`src/rtl/nmr_bstrm_simp_capture.sv`:
```
// Run-length capture of a synchronized 1-bit bitstream into {polarity, length} records,
// drained through a first-word-fall-through FIFO with a valid/ready interface.
module nmr_bstrm_simp_capture #(
  parameter int unsigned DATA_WIDTH  = 32,
  parameter int unsigned FIFO_DEPTH  = 8,
  parameter int unsigned SYNC_STAGES = 2
) (
  input  logic                        CLK,
  input  logic                        RST,
  input  logic                        START,
  input  logic                        STOP,
  output logic                        DPATH_RDY,
  output logic                        DONE,
  input  logic                        BSTRM_IN,
  output logic [DATA_WIDTH-1:0]       DOUT,
  output logic                        DOUT_POL,
  output logic                        DOUT_VALID,
  input  logic                        DOUT_READY,
  output logic                        OVERFLOW,
  output logic [$clog2(FIFO_DEPTH):0] FIFO_LVL
);

  localparam int unsigned PtrW = $clog2(FIFO_DEPTH);
  localparam int unsigned LvlW = PtrW + 1;
  localparam logic [DATA_WIDTH-1:0] CntMax = {DATA_WIDTH{1'b1}};
  localparam logic [LvlW-1:0] LvlFull = LvlW'(FIFO_DEPTH);

  localparam logic [2:0] StIdle  = 3'd0;
  localparam logic [2:0] StArm   = 3'd1;
  localparam logic [2:0] StRun   = 3'd2;
  localparam logic [2:0] StFlush = 3'd3;
  localparam logic [2:0] StDone  = 3'd4;

  logic [2:0]             state_q, state_d;
  logic [SYNC_STAGES-1:0] sync_q;
  logic                   sin;
  logic                   pol_q, pol_d;
  logic [DATA_WIDTH-1:0]  cnt_q, cnt_d;
  logic                   push, push_ok, pop;
  logic                   ovf_q, ovf_d;
  logic                   dpath_rdy_q, done_q;
  logic [DATA_WIDTH:0]    mem_q [FIFO_DEPTH];
  logic [DATA_WIDTH:0]    head;
  logic [PtrW-1:0]        wr_ptr_q, wr_ptr_d, rd_ptr_q, rd_ptr_d;
  logic [LvlW-1:0]        lvl_q, lvl_d;

  always_ff @(posedge CLK) begin
    if (RST) begin
      sync_q <= '0;
    end else begin
      sync_q <= {sync_q[SYNC_STAGES-2:0], BSTRM_IN};
    end
  end

  assign sin = sync_q[SYNC_STAGES-1];

  // The pushed record is always {pol_q, cnt_q}; on saturation cnt_q already equals CntMax.
  always_comb begin
    state_d = state_q;
    pol_d   = pol_q;
    cnt_d   = cnt_q;
    push    = 1'b0;
    case (state_q)
      StIdle: begin
        if (START) state_d = StArm;
      end
      StArm: begin
        pol_d   = sin;
        cnt_d   = DATA_WIDTH'(1);
        state_d = StRun;
      end
      StRun: begin
        if (STOP) begin
          push    = 1'b1;
          state_d = StFlush;
        end else if (sin != pol_q) begin
          push  = 1'b1;
          pol_d = sin;
          cnt_d = DATA_WIDTH'(1);
        end else if (cnt_q == CntMax) begin
          push  = 1'b1;
          cnt_d = DATA_WIDTH'(1);
        end else begin
          cnt_d = cnt_q + DATA_WIDTH'(1);
        end
      end
      StFlush: begin
        if (lvl_q == '0) state_d = StDone;
      end
      StDone: begin
        if (!START) state_d = StIdle;
      end
      default: state_d = StIdle;
    endcase
  end

  // A full FIFO still accepts a push when the head leaves in the same cycle.
  always_comb begin
    pop      = (lvl_q != '0) && DOUT_READY;
    push_ok  = push && ((lvl_q != LvlFull) || pop);
    wr_ptr_d = push_ok ? wr_ptr_q + PtrW'(1) : wr_ptr_q;
    rd_ptr_d = pop ? rd_ptr_q + PtrW'(1) : rd_ptr_q;
    lvl_d    = lvl_q;
    if (push_ok && !pop) begin
      lvl_d = lvl_q + LvlW'(1);
    end else if (!push_ok && pop) begin
      lvl_d = lvl_q - LvlW'(1);
    end
    ovf_d = ovf_q;
    if ((state_q == StIdle) && START) ovf_d = 1'b0;
    if (push && !push_ok) ovf_d = 1'b1;
  end

  always_ff @(posedge CLK) begin
    if (RST) begin
      state_q     <= StIdle;
      pol_q       <= 1'b0;
      cnt_q       <= '0;
      ovf_q       <= 1'b0;
      wr_ptr_q    <= '0;
      rd_ptr_q    <= '0;
      lvl_q       <= '0;
      dpath_rdy_q <= 1'b0;
      done_q      <= 1'b1;
    end else begin
      state_q     <= state_d;
      pol_q       <= pol_d;
      cnt_q       <= cnt_d;
      ovf_q       <= ovf_d;
      wr_ptr_q    <= wr_ptr_d;
      rd_ptr_q    <= rd_ptr_d;
      lvl_q       <= lvl_d;
      dpath_rdy_q <= (state_d == StIdle);
      done_q      <= (state_d == StIdle) || (state_d == StDone);
    end
  end

  always_ff @(posedge CLK) begin
    if (push_ok) mem_q[wr_ptr_q] <= {pol_q, cnt_q};
  end

  assign head       = mem_q[rd_ptr_q];
  assign DOUT_VALID = (lvl_q != '0);
  assign DOUT       = DOUT_VALID ? head[DATA_WIDTH-1:0] : '0;
  assign DOUT_POL   = DOUT_VALID & head[DATA_WIDTH];
  assign FIFO_LVL   = lvl_q;
  assign OVERFLOW   = ovf_q;
  assign DPATH_RDY  = dpath_rdy_q;
  assign DONE       = done_q;

endmodule
```
`config.mk`:
```
export PLATFORM = ihp-sg13g2
export DESIGN_NAME = nmr_bstrm_simp_capture
export DESIGN_NICKNAME = d
export VERILOG_FILES = /design/src/rtl/nmr_bstrm_simp_capture.sv
export SDC_FILE = /design/constraint.sdc
export NUM_CORES = 1
export LEC_CHECK = 0
export BUFFER_PORTS_ARGS = -buffer_cell sg13g2_buf_2
export CAP_MARGIN = 20
export CORE_AREA = 22 22 246 249
export CTS_CLUSTER_DIAMETER = 150
export DETAILED_ROUTE_END_ITERATION = 6
export DIE_AREA = 0 0 268 271
export PLACE_DENSITY = 0.74
export SYNTH_ARGS = -nofsm -noshare
export SYNTH_HDL_FRONTEND = slang
export SYNTH_SLANG_ARGS = --single-unit
```
`constraint.sdc`:
```
create_clock -name CLK -period 2.25 [get_ports CLK]
set_input_delay 0.225 -clock CLK [delete_from_list [all_inputs] [get_ports CLK]]
set_output_delay 0.225 -clock CLK [all_outputs]
set_load 0.005 [all_outputs]
```
# After elaboration in Yosys (flattened, before gate mapping)
# Memory sizes are Yosys's and may differ from the RTL's. A register that Yosys moved wholly into a read port is not among the register bits.
# Cells that the tools add are included.
# word_totals
register_bits	51
wordCells	71
ram_bits	264
n_memories	1
input_bits	6
# classes
muxes	25
reduce_logical	19
n_addsub	5
eq_ne	10
bitwise	1
# memory_table
name	words	width	read_ports	rd_ports_with_merged_regs	write_ports	line_no	source
mem_q	8	33	1	1	1	42	logic [DATA_WIDTH:0] mem_q [FIFO_DEPTH];
# ops
op	count
$mux 32	4
$pmux 32 s2	1
$add 32x1->32 const B	1
$eq 32x32->1 const B	1
$mux 3	6
$pmux 3 s5	1
$mux 1	10
$mux 4	2
$add 3x1->3 const B	2
$eq 3x2->1 const B	2
$eq 3x3->1 const B	2
$logic_and 1x1->1	6
$logic_not 3->1	2
$reduce_bool 2->1	3
$add 4x1->4 const B	1
$logic_not 4->1	1
$ne 2x2->1 const B	2
$ne 4x4->1 const B	1
$reduce_bool 4->1	1
$sub 4x1->4 const B	1
$eq 3x1->1 const B	1
$reduce_and 3->1	1
$logic_not 1->1	2
$logic_or 1x1->1	2
other kinds (4)	4

# Longest topological paths before layout
# Gate-level depths: netlist of run 1.
# logic_depth
depth_word	10
mapped_depth	10

# Worst setup path after synthesis of run 1
# No wires, ideal clock.
# synth_path
kind	reg2reg
startpoint	register cnt_q[5]
endpoint	memory mem_q[4][10] (netlist name)
t_required_ps	2132
stages_incl_launch_ff	11
arrival_ps	1572
setup_time_ps	118
path_slack_ps	560
path_cell_list	dfrbpq_1 buf_2 nand4_1 nor4_2 nand4_1 a221oi_1 buf_2 nand3b_1 buf_4 buf_8 mux2_1
# synth_between
elab_chain_cells	8
# synth_rtl
item	line_no	source
from (decl)	38	logic [DATA_WIDTH-1:0] cnt_q, cnt_d;
from (signal assigned)	128	cnt_q <= cnt_d;
$eq 32x32->1	80	end else if (cnt_q == CntMax) begin
$mux 1	80	
$mux 1	76	end else if (sin != pol_q) begin
$mux 1	73	if (STOP) begin
$mux 1	63	case (state_q)
$logic_and 1x1->1	100	push_ok = push && ((lvl_q != LvlFull) || pop);
$mux 1	139	if (push_ok) mem_q[wr_ptr_q] <= {pol_q, cnt_q};
$mux 1 (implied by the code)	139	
to (decl)	42	
# No other way between the ends.

# Final worst setup path of run 1
# layout_path
startpoint	register cnt_q[13]
endpoint	memory mem_q[2][9] (netlist name)
# The elaborated chain is that of the path after synthesis.

==> results of run 1 <==
[worst max-delay path, cell delays in order (launching register included)]
cell and delay [ps]:
dfrbpq_1 220, nand4_1 130, buf_4 110, nor4_2 200
nand4_1 220, a221oi_1 250, buf_1 160, nand3_1 90
buf_4 100, buf_1 80, buf_1 220, mux2_1 190
[through the flow]
stage,instance area [µm²],utilization [%],power (mW),std cells
floorplan,29500,-,8.58,1409
global placement,29800,59.8,8.89,1479
detailed placement,29800,59.8,8.90,1479
CTS,31900,63.8,13.3,1529
global route,31900,64.0,13.6,1535
finish,31900,64.0,13.3,1535
[worst min path at each step]
stage                               from                    to  slack (ps)
global route                    BSTRM_IN  sync_q[0]$_SDFF_PP0_          30
floorplan           sync_q[0]$_SDFF_PP0_  sync_q[1]$_SDFF_PP0_         250
detailed placement  sync_q[0]$_SDFF_PP0_  sync_q[1]$_SDFF_PP0_         250
global placement    sync_q[0]$_SDFF_PP0_  sync_q[1]$_SDFF_PP0_         250
finish                          BSTRM_IN  sync_q[0]$_SDFF_PP0_          70
CTS                             BSTRM_IN  sync_q[0]$_SDFF_PP0_          50
[synth_stat cells, drive strengths merged, types with 2 or more instances]
cell	n
and2	5
buf	110
xor2	17
nor3	11
nand2	56
and3	5
a21o	3
nand4	12
nand3b	2
dfrbpq	318
xnor2	14
o21ai	4
a21oi	47
nor4	8
mux2	271
nand2b	36
nand3	19
nor2b	10
and4	4
inv	11
nor2	52
or3	4
mux4	66
or2	4
[sequential cells by signal, indices dropped and copies added (netlist names), named ones only]
register and cells:
mem_q 264, cnt_q 32, FIFO_LVL 4, rd_ptr_q 3, state_q 3, wr_ptr_q 3, sync_q 2, DONE 1
DPATH_RDY 1, OVERFLOW 1, pol_q 1
[repair_timing]
| action | CTS | global route |
|---|---|---|
| endpoints found under the setup margin | 0 | 185 |
| setup buffers | 0 | 6 |
| resized for setup | 0 | 4 |
| hold buffers | 0 | 0 |
[cell type report]
cell class,instances,area [µm²],area share [%]
Clock buffer,49,2030,6.35
Clock inverter,1,7.26,0.0227
Inverter,11,59.9,0.188
Multi-Input combinational cell,652,10400,32.6
Sequential cell,318,15600,48.8
Tie cell,318,2310,7.23
Timing Repair Buffer,186,1540,4.83
[logic make-up (layout without fill, tap and decap cells)]
family,after synthesis,count (layout),share of synthesized area [%]
xor+xnor,31,31,1.65
flops,318,318,57.2
compound gates,55,55,1.89
mux,337,337,27.3
simple gates,229,229,7.33
other cells,1,318,0.0267
buf+inv,121,247,4.53
[power breakdown]
group	internal (mW)	switching (mW)
logic	0.454	0.561
clock network	2.87	1.59
registers	7.76	0.0510
total	11.1	2.21
[routing by layer]
layer   vias to the layer above  track usage [%]  share of wire [%]
Metal2                     3985             19.0                 54
Metal3                       65             13.1                 46
Metal5                        -                0             0.0069
Metal4                        2                0               0.90
Metal1                     4779                -                  -
==> results.tsv, run 1 <==
metric	value	unit
status	finished, final reports clean	
row cnt	59	
CP Launch Point	cnt_q[13]$_SDFFE_PP0P_	
Via Count	8831	
IO buf count	46	
final hold vios	0	
CP Launch Type	flop	
Metal3 routed WL	19700	µm
die area	72600	µm²
Max-Cap Viols	0	
Clock Pin Slew Worst Setup and Hold Paths	30	ps
Post-DRT Antenna Nets	0	
Starting Density	54.6	%
largest net degree at the start of global routing	9	
reg2reg setup slack	150	ps
worst slack at placement	86.7	ps
fin worst setup slack	155	ps
clock tree sinks	318	
tap cells	0	
Yosys top cell area share	57.2	%
Max Buffers Root-to-Sink	3	
Total Wirelength	43200	µm
CP required	2440	ps
# setup viols final	0	
FMAX	477	MHz
synthesis-stage register bit count	318	
antenna cells	0	
worst hold slack	72.4	ps
first-pass GRT wire length	68100	µm
Die Wd	268	µm
crit-path max FO	8	
total gr overflow	0	
root buffer cell	buf_8	
Pleak	1320	nW
Syn. warnings	1	
Area Overhead vs Synth	17.3	%
Worst VDD drop	6.35	mV
CTS tree	built	
WS Path Type	flop to flop	
slew margin rel.	80.8	%
Max H-tree Level	3	
Mean Syn Cell Area	24.9	µm²
synthesized area	27200	µm²
final worst-path cycle share	93.1	%
# nets final	1542	
top-level I/O count	47	
reg2reg start	cnt_q[13]$_SDFFE_PP0P_	
Seq/Total Area, Yosys	57.2	%
Num CTS Buffers	49	
drt via density	5.75	
Slew Limit Fails	0	
Metal2 WL	23200	µm
# fillers	2304	
Cell variety after synth	31	
most frequent cells in the layout	318 x dfrbpq_1, 318 x tiehi, 271 x mux2_1	
Synth area leaders	dfrbpq_1 57%, mux2_1 18%, mux4_1 9.2%	
Tightest Pin Transition	480	ps
vias in the first global route	9712	
routability cong.	0.491	
hpwl dp	32100	µm
initial antenna violation count	0	
Critical Path End	mem_q[2][9]$_DFFE_PP_	
Remaining DRCs	0	
Core Region	49900	µm²
Hold Path Class	input pin to flop	
top_reg_cell synth	dfrbpq_1	
Synth area leader	dfrbpq_1	
Power Density	416	nW/µm²
Worst-Skew Late Latency	310	ps
fraction of layout cells with a size suffix above 1	8.66	%
RSZ-0062 raised after global routing	false	
R2R depth	11	
overall routing resource usage	7.87	%
first-pass iteration count of the detailed router	4	
max-fanout violation count	0	
Wirelength per Cell	28.2	µm
Metal4 wire len	389	µm
cells after synthesis	1092	
clock skew	8.11	ps
Die H	271	µm
WP data arrival	2280	ps
reg-to-reg endpoint	mem_q[2][9]$_DFFE_PP_	
hold depth	2	
CP endpoint kind	flop	
drt initial violations	288	
fin crit period	2100	ps
setup TNS	0	ps
Note: power is estimated with default switching activity, not from simulation.
==> run 2: changes to the inputs <==
--- a/config.mk
+++ b/config.mk
@@ -5,6 +5,7 @@
 export SDC_FILE = /design/constraint.sdc
 export NUM_CORES = 1
 export LEC_CHECK = 0
+export ABC_AREA = 1
 export BUFFER_PORTS_ARGS = -buffer_cell sg13g2_buf_2
 export CAP_MARGIN = 20
 export CORE_AREA = 22 22 246 249
==> run 2 against run 1 <==
  * Routed wire length rose by 15%
  * Synthesized cell count rose by 55%
  * Critical path depth rose by 3
  * First-iteration DRC count rose by 100%
  * Global-route usage rose by 1.1 points
  * Non-clock buffer count rose by 76
  * Cell area rose by 2.0%
  * Largest cell class unchanged
  * Flip-flop and latch count did not move
  * Sequential power rose by 0.8%
  * Clock skew barely moved
  * Fmax rose by 3.6%
==> results.tsv, run 2 <==
metric	value	unit	change
Clock Pin Slew Worst Setup and Hold Paths	20	ps	about the same
critical path's most frequent cell	nand2_1		
final worst-path cycle share	89.9	%	-3.2 points
Worst-Skew Late Latency	310	ps	about the same
hold depth	2		unchanged
RSZ-0062 raised after global routing	false		
Metal2 WL	26600	µm	+15%
CTS tree	built		
CP Launch Type	flop		
Post-CTS Hold Buffers	0		unchanged
drt initial violations	577		+100%
# fillers	2505		+8.7%
top cells by count, synth	404 x o21ai_1, 318 x dfrbpq_1, 307 x nand2_1		
tap cells	0		unchanged
Remaining DRCs	0		unchanged
Internal Pwr Total	11.1	mW	+0.42%
Metal3 routed WL	22300	µm	+13%
Seq pwr share	57.3	%	-1.5 points
total gr overflow	0		unchanged
switch share	18.9	%	+2.3 points
total power	13.7	mW	+3.2%
Cell variety after synth	27		-13%
Pleak	1240	nW	-5.7%
first-pass GRT wire length	79100	µm	+16%
Area Overhead vs Synth	20.0	%	
Power Density	421	nW/µm²	+1.2%
status	finished, final reports clean		
Max H-tree Level	3		unchanged
IO buf count	46		unchanged
largest reg by FF count	mem_q		
post-synthesis simple-gate area fraction	14.6	%	+7.3 points
FMAX	494	MHz	+3.6%
first-pass iteration count of the detailed router	5		+1
reg-to-reg endpoint	mem_q[7][17]$_DFFE_PP_		
# nets final	2208		+43%
Max Buffers Root-to-Sink	3		unchanged
# setup viols final	0		unchanged
xor/xnor cell area share of the yosys netlist	0.161	%	-1.5 points
clock tree sinks	318		unchanged
Die H	271	µm	unchanged
Gate power share	10.3	%	+2.7 points
slew margin rel.	88.0	%	+7.1 points
synthesized area	27100	µm²	-0.29%
drt via density	5.56		-3.3%
Die Wd	268	µm	unchanged
routability cong.	0.489		-0.31%
Mean Syn Cell Area	16.1	µm²	-36%
max-fanout violation count	0		unchanged
Starting Density	54.4	%	-0.16 points
hpwl dp	37600	µm	+17%
largest net degree at the start of global routing	9		unchanged
vias in the first global route	12423		+28%
R2R depth	14		+3
synthesis-stage register bit count	318		unchanged
largest family of logic cells by synthesized area	compound AO/OA/AOI/OAI gates		
min-delay src	BSTRM_IN		
most frequent cells in the layout	404 x o21ai_1, 318 x dfrbpq_1, 318 x tiehi		
Sw Pwr	2.59	mW	+17%
Seq/Total Area, Yosys	57.4	%	+0.17 points
most numerous cell in the Yosys netlist	o21ai_1		
WP data arrival	2190	ps	-90 ps
Syn. warnings	1		unchanged
Yosys top cell area share	57.4	%	+0.17 points
post-synthesis compound-gate area fraction	19.0	%	+17 points
setup TNS	0	ps	unchanged
die area	72600	µm²	unchanged
Num CTS Buffers	49		unchanged
CP peak stage delay	220	ps	-30 ps
crit-path max FO	8		unchanged
Tightest Pin Transition	302	ps	-179 ps
Wirelength per Cell	22.7	µm	-19%
Hold Path Sink	sync_q[0]$_SDFF_PP0_		
crit path buf inv count	3		-2
reg2reg start	cnt_q[12]$_SDFFE_PP0P_		
top-level I/O count	47		unchanged
CP required	2420	ps	-20 ps
fraction of layout cells with a size suffix above 1	5.86	%	-2.8 points
Clock Power Share	32.4	%	-1.2 points
overall routing resource usage	8.98	%	+1.1 points
clock skew	8.57	ps	+0.460 ps
cells after synthesis	1689		+55%
Total Wirelength	49900	µm	+15%
Synth area leader	dfrbpq_1		
Post-DRT Antenna Nets	0		unchanged
top_reg_cell synth	dfrbpq_1		
Largest register FFs	264		unchanged
Slew Limit Fails	0		unchanged
Metal4 wire len	1080	µm	+180%
Max-Cap Viols	0		unchanged
fin crit period	2020	ps	-72.4 ps
CP endpoint kind	flop		
crit-path cells	nand2_1, nor2_1, nand2_1, nor3_2, nand4_1, nand2_1, nand3_1, buf_4, nor2_2, and2_1, nand2_2, buf_1, buf_1, o21ai_1		
final hold vios	0		unchanged
CP top delay family	simple AND/OR/NAND/NOR gates		
post-synthesis mux area share	2.21	%	-25 points
slowest CP cell	dfrbpq_1		
Core Region	49900	µm²	unchanged
most common cell after layout, fill and taps aside	o21ai_1		
initial antenna violation count	0		unchanged
Synth area leaders	dfrbpq_1 57%, o21ai_1 14%, nand2_1 8.2%		
row cnt	59		unchanged
Via Count	12245		+39%
reg2reg setup slack	230	ps	+70 ps
Hold Path Class	input pin to flop		
antenna cells	0		unchanged
root buffer cell	buf_8		
Worst VDD drop	18.7	mV	+190%
WS Path Type	flop to flop		
run 2: cell count changes in the layout (fill, tap and decap cells not counted), moves of 46 or more:
cell     previous run  this run
inv_1              11       141
mux2_1            271        33
o21ai_1             4       404
nand2_1            56       306
a21oi_1            47       117
mux4_1             66         0
buf_1             104       191
nor2_1             52        98
run 2: layout make-up:
type / count / area (µm²) / area share (%)
Clock inverter: 1 / 7.26 / 0.0223
Tie cell: 318 / 2310 / 7.09
Multi-Input combinational cell: 1110 / 9760 / 30.0
Inverter: 143 / 782 / 2.40
Timing Repair Buffer: 262 / 2090 / 6.43
Sequential cell: 318 / 15600 / 47.9
Clock buffer: 49 / 2030 / 6.23
run 2: metrics by stage:
step	setup slack [ps]	utilization [%]	cells	instance area [µm²]	hold WS (ps)
CTS	34.2	65.2	2197	32500	53.6
floorplan	590	-	2006	29400	246
detailed placement	1.42	61.1	2147	30500	272
finish	227	65.3	2201	32600	76.7
global route	31.0	65.3	2201	32600	39.1
global placement	121	61.1	2147	30500	263
run 2: kinds of logic after synthesis:
logic type | Yosys count
other | 1
multiplexers | 33
AND/OR/NAND/NOR | 515
AO/OA/AOI/OAI | 559
buffers and inverters | 260
XOR/XNOR | 3
flip-flops | 318
run 2: worst register-to-register path, stage by stage, from the launching register on:
cell	delay, ps
dfrbpq_1	220
nand2_1	120
nor2_1	80
nand2_1	80
nor3_2	140
nand4_1	180
nand2_1	70
nand3_1	80
buf_4	120
nor2_2	110
and2_1	170
nand2_2	60
buf_1	180
buf_1	180
o21ai_1	110
run 2: power groups by stage:
stage,combinational [mW],clock (mW),sequential (mW)
4_1_cts,1.40,4.49,7.86
6_report,1.41,4.44,7.87
5_1_grt,1.59,4.68,7.87
3_5_place_dp,1.40,0,7.93
3_3_place_gp,1.38,0,7.93
2_1_floorplan,0.837,0,7.91
run 2: routing by layer:
metal / share of wire (%) / GRT usage (%)
Metal3: 45 / 14.5
Metal2: 53 / 22.3
Metal4: 2.2 / 0.0540
Metal5: 0.0080 / 0
run 2: worst max path at each step:
stage | to | cells past startpoint | startpoint | slack [ps]
after floorplan | mem_q[7][15]$_DFFE_PP_ | 15 | cnt_q[0]$_SDFFE_PP0P_ | 590
after global placement | mem_q[5][18]$_DFFE_PP_ | 12 | cnt_q[0]$_SDFFE_PP0P_ | 120
after detailed placement | mem_q[5][21]$_DFFE_PP_ | 12 | cnt_q[0]$_SDFFE_PP0P_ | 1
after CTS | mem_q[2][28]$_DFFE_PP_ | 12 | cnt_q[0]$_SDFFE_PP0P_ | 30
after global routing | DOUT[7] | 8 | flop | 30
final | mem_q[7][17]$_DFFE_PP_ | 14 | cnt_q[12]$_SDFFE_PP0P_ | 230
run 2: what timing repair did:
item | CTS | global route
gates resized for setup | 1 | 2
pin swaps | 0 | 0
setup endpoints to repair | 4 | 245
setup buffers | 0 | 4
==> run 3: changes to the inputs <==
--- a/config.mk
+++ b/config.mk
@@ -8,11 +8,12 @@
 export ABC_AREA = 1
 export BUFFER_PORTS_ARGS = -buffer_cell sg13g2_buf_2
 export CAP_MARGIN = 20
-export CORE_AREA = 22 22 246 249
+export CORE_AREA = 18 18 242 245
 export CTS_CLUSTER_DIAMETER = 150
 export DETAILED_ROUTE_END_ITERATION = 6
-export DIE_AREA = 0 0 268 271
+export DIE_AREA = 0 0 260 263
 export PLACE_DENSITY = 0.74
+export REMOVE_ABC_BUFFERS = 1
 export SYNTH_ARGS = -nofsm -noshare
 export SYNTH_HDL_FRONTEND = slang
 export SYNTH_SLANG_ARGS = --single-unit
==> run 3 against run 2 <==
  * Count of clock-buffer cells in the layout stayed put
  * Flip-flop and latch count stayed put
  * Fmax is 5.1% lower
  * Critical endpoint is now mem_q[2][7]$_DFFE_PP_
  * Critical path type unchanged
==> results.tsv, run 3 (same netlist as run 2, synthesis figures left out) <==
metric	value	unit	change
Worst-Skew Late Latency	310	ps	about the same
drt initial violations	567		-1.7%
slew margin rel.	88.8	%	+0.80 points
overall routing resource usage	9.30	%	+0.32 points
Remaining DRCs	0		unchanged
Metal2 WL	25800	µm	-3.0%
total gr overflow	0		unchanged
Max Buffers Root-to-Sink	3		unchanged
final worst-path cycle share	94.8	%	+4.9 points
# setup viols final	0		unchanged
most common cell after layout, fill and taps aside	o21ai_1		
Die H	263	µm	-3.0%
Starting Density	54.4	%	unchanged
reg2reg setup slack	120	ps	-110 ps
final hold vios	0		unchanged
Via Count	12326		+0.66%
vias in the first global route	12561		+1.1%
initial antenna violation count	0		unchanged
FMAX	469	MHz	-5.1%
drt via density	5.57		about the same
top-level I/O count	47		unchanged
Metal3 routed WL	22000	µm	-1.1%
Max H-tree Level	3		unchanged
CTS tree	built		
clock skew	4.73	ps	-3.84 ps
Num CTS Buffers	49		unchanged
Largest register FFs	264		unchanged
row cnt	59		unchanged
hpwl dp	36500	µm	-3.0%
Max-Cap Viols	0		unchanged
IO buf count	46		unchanged
register area	15600	µm²	unchanged
fin cells	2214		+0.59%
Post-CTS Hold Buffers	0		unchanged
fin crit period	2130	ps	+109 ps
setup TNS	0	ps	unchanged
die area	68400	µm²	-5.8%
footprint of the multi-input gates	9750	µm²	about the same
Power Density	419	nW/µm²	-0.54%
max-fanout violation count	0		unchanged
Area Overhead vs Synth	20.7	%	
largest reg by FF count	mem_q		
CP required	2420	ps	about the same
# fillers	2494		-0.44%
CP Launch Type	flop		
Wirelength per Cell	21.9	µm	-3.3%
WS Path Type	flop to flop		
Die Wd	260	µm	-3.0%
clock tree sinks	318		unchanged
Pleak	1230	nW	-0.87%
# nets final	2221		+0.59%
Core Region	49900	µm²	unchanged
most frequent cells in the layout	404 x o21ai_1, 318 x dfrbpq_1, 318 x tiehi		
Metal4 wire len	792	µm	-27%
status	finished, final reports clean		
WP data arrival	2300	ps	+110 ps
Slew Limit Fails	0		unchanged
Hold Path Class	input pin to flop		
CP endpoint kind	flop		
Tightest Pin Transition	281	ps	-20.1 ps
fraction of layout cells with a size suffix above 1	6.64	%	+0.78 points
routability cong.	0.474		-3.1%
Worst VDD drop	12.7	mV	-32%
Placed Cells	2159		+0.56%
Clock Pin Slew Worst Setup and Hold Paths	30	ps	about the same
Post-DRT Antenna Nets	0		unchanged
first-pass GRT wire length	78100	µm	-1.3%
Total Wirelength	48600	µm	-2.7%
crit-path max FO	8		unchanged
root buffer cell	buf_8		
tap cells	0		unchanged
first-pass iteration count of the detailed router	4		-1
largest net degree at the start of global routing	9		unchanged
antenna cells	0		unchanged
## run 3: final timing paths
path / from / end / depth (start not counted)
max: cnt_q[0]$_SDFFE_PP0P_ / mem_q[2][7]$_DFFE_PP_ / 16
min: BSTRM_IN / sync_q[0]$_SDFF_PP0_ / 2
max reg2reg: cnt_q[0]$_SDFFE_PP0P_ / mem_q[2][7]$_DFFE_PP_ / 16
min reg2reg: sync_q[0]$_SDFF_PP0_ / sync_q[1]$_SDFF_PP0_ / 1
## run 3: report_power, final
part           switching (mW)  total (mW)  internal (mW)
registers              0.0514        7.86           7.81
clock network            1.59        4.46           2.87
logic                   0.949        1.40          0.455
total                    2.59        13.7           11.1
## run 3: layer usage
layer	global-route usage, %	share of wire [%]	vias up
Metal1	-	-	6613
Metal2	22.7	53	5537
Metal3	15.3	45	176
Metal4	0	1.6	0
Metal5	0	0	-
## run 3: stage by stage
step	worst slack (ps)	util, %	power (mW)	hold WS, ps	cell area (µm²)
5_1_grt	-17.6	65.7	14.2	42.6	32800
3_5_place_dp	104	61.4	9.32	255	30600
6_report	118	65.7	13.7	76.6	32800
2_1_floorplan	-1560	-	8.74	243	28400
3_3_place_gp	222	61.4	9.30	250	30600
4_1_cts	86.1	65.5	13.8	55.7	32700
## run 3: layout make-up
type	instances	share of cell area (%)
Clock inverter	1	0.0222
Inverter	143	2.39
Timing Repair Buffer	275	7.02
Multi-Input combinational cell	1110	29.8
Tie cell	318	7.05
Clock buffer	49	6.19
Sequential cell	318	47.6
## run 3: worst max-delay path: stages, from the launching register on
cell      delay, ps
dfrbpq_1        230
nand2_2          80
nor2_1           70
nand3_1         140
nor3_2          150
nand4_1         140
buf_2           120
nand2_1          40
nand3_1         160
buf_1           130
inv_1            50
nand4_1         110
buf_4           150
buf_2           150
buf_1           150
nand2_1          70
o21ai_1          60
## run 3: repair_timing
| item | in CTS | in global routing |
|---|---|---|
| endpoints found under the setup margin | 0 | 185 |
| gates resized for setup | 0 | 9 |
| setup buffers | 0 | 5 |
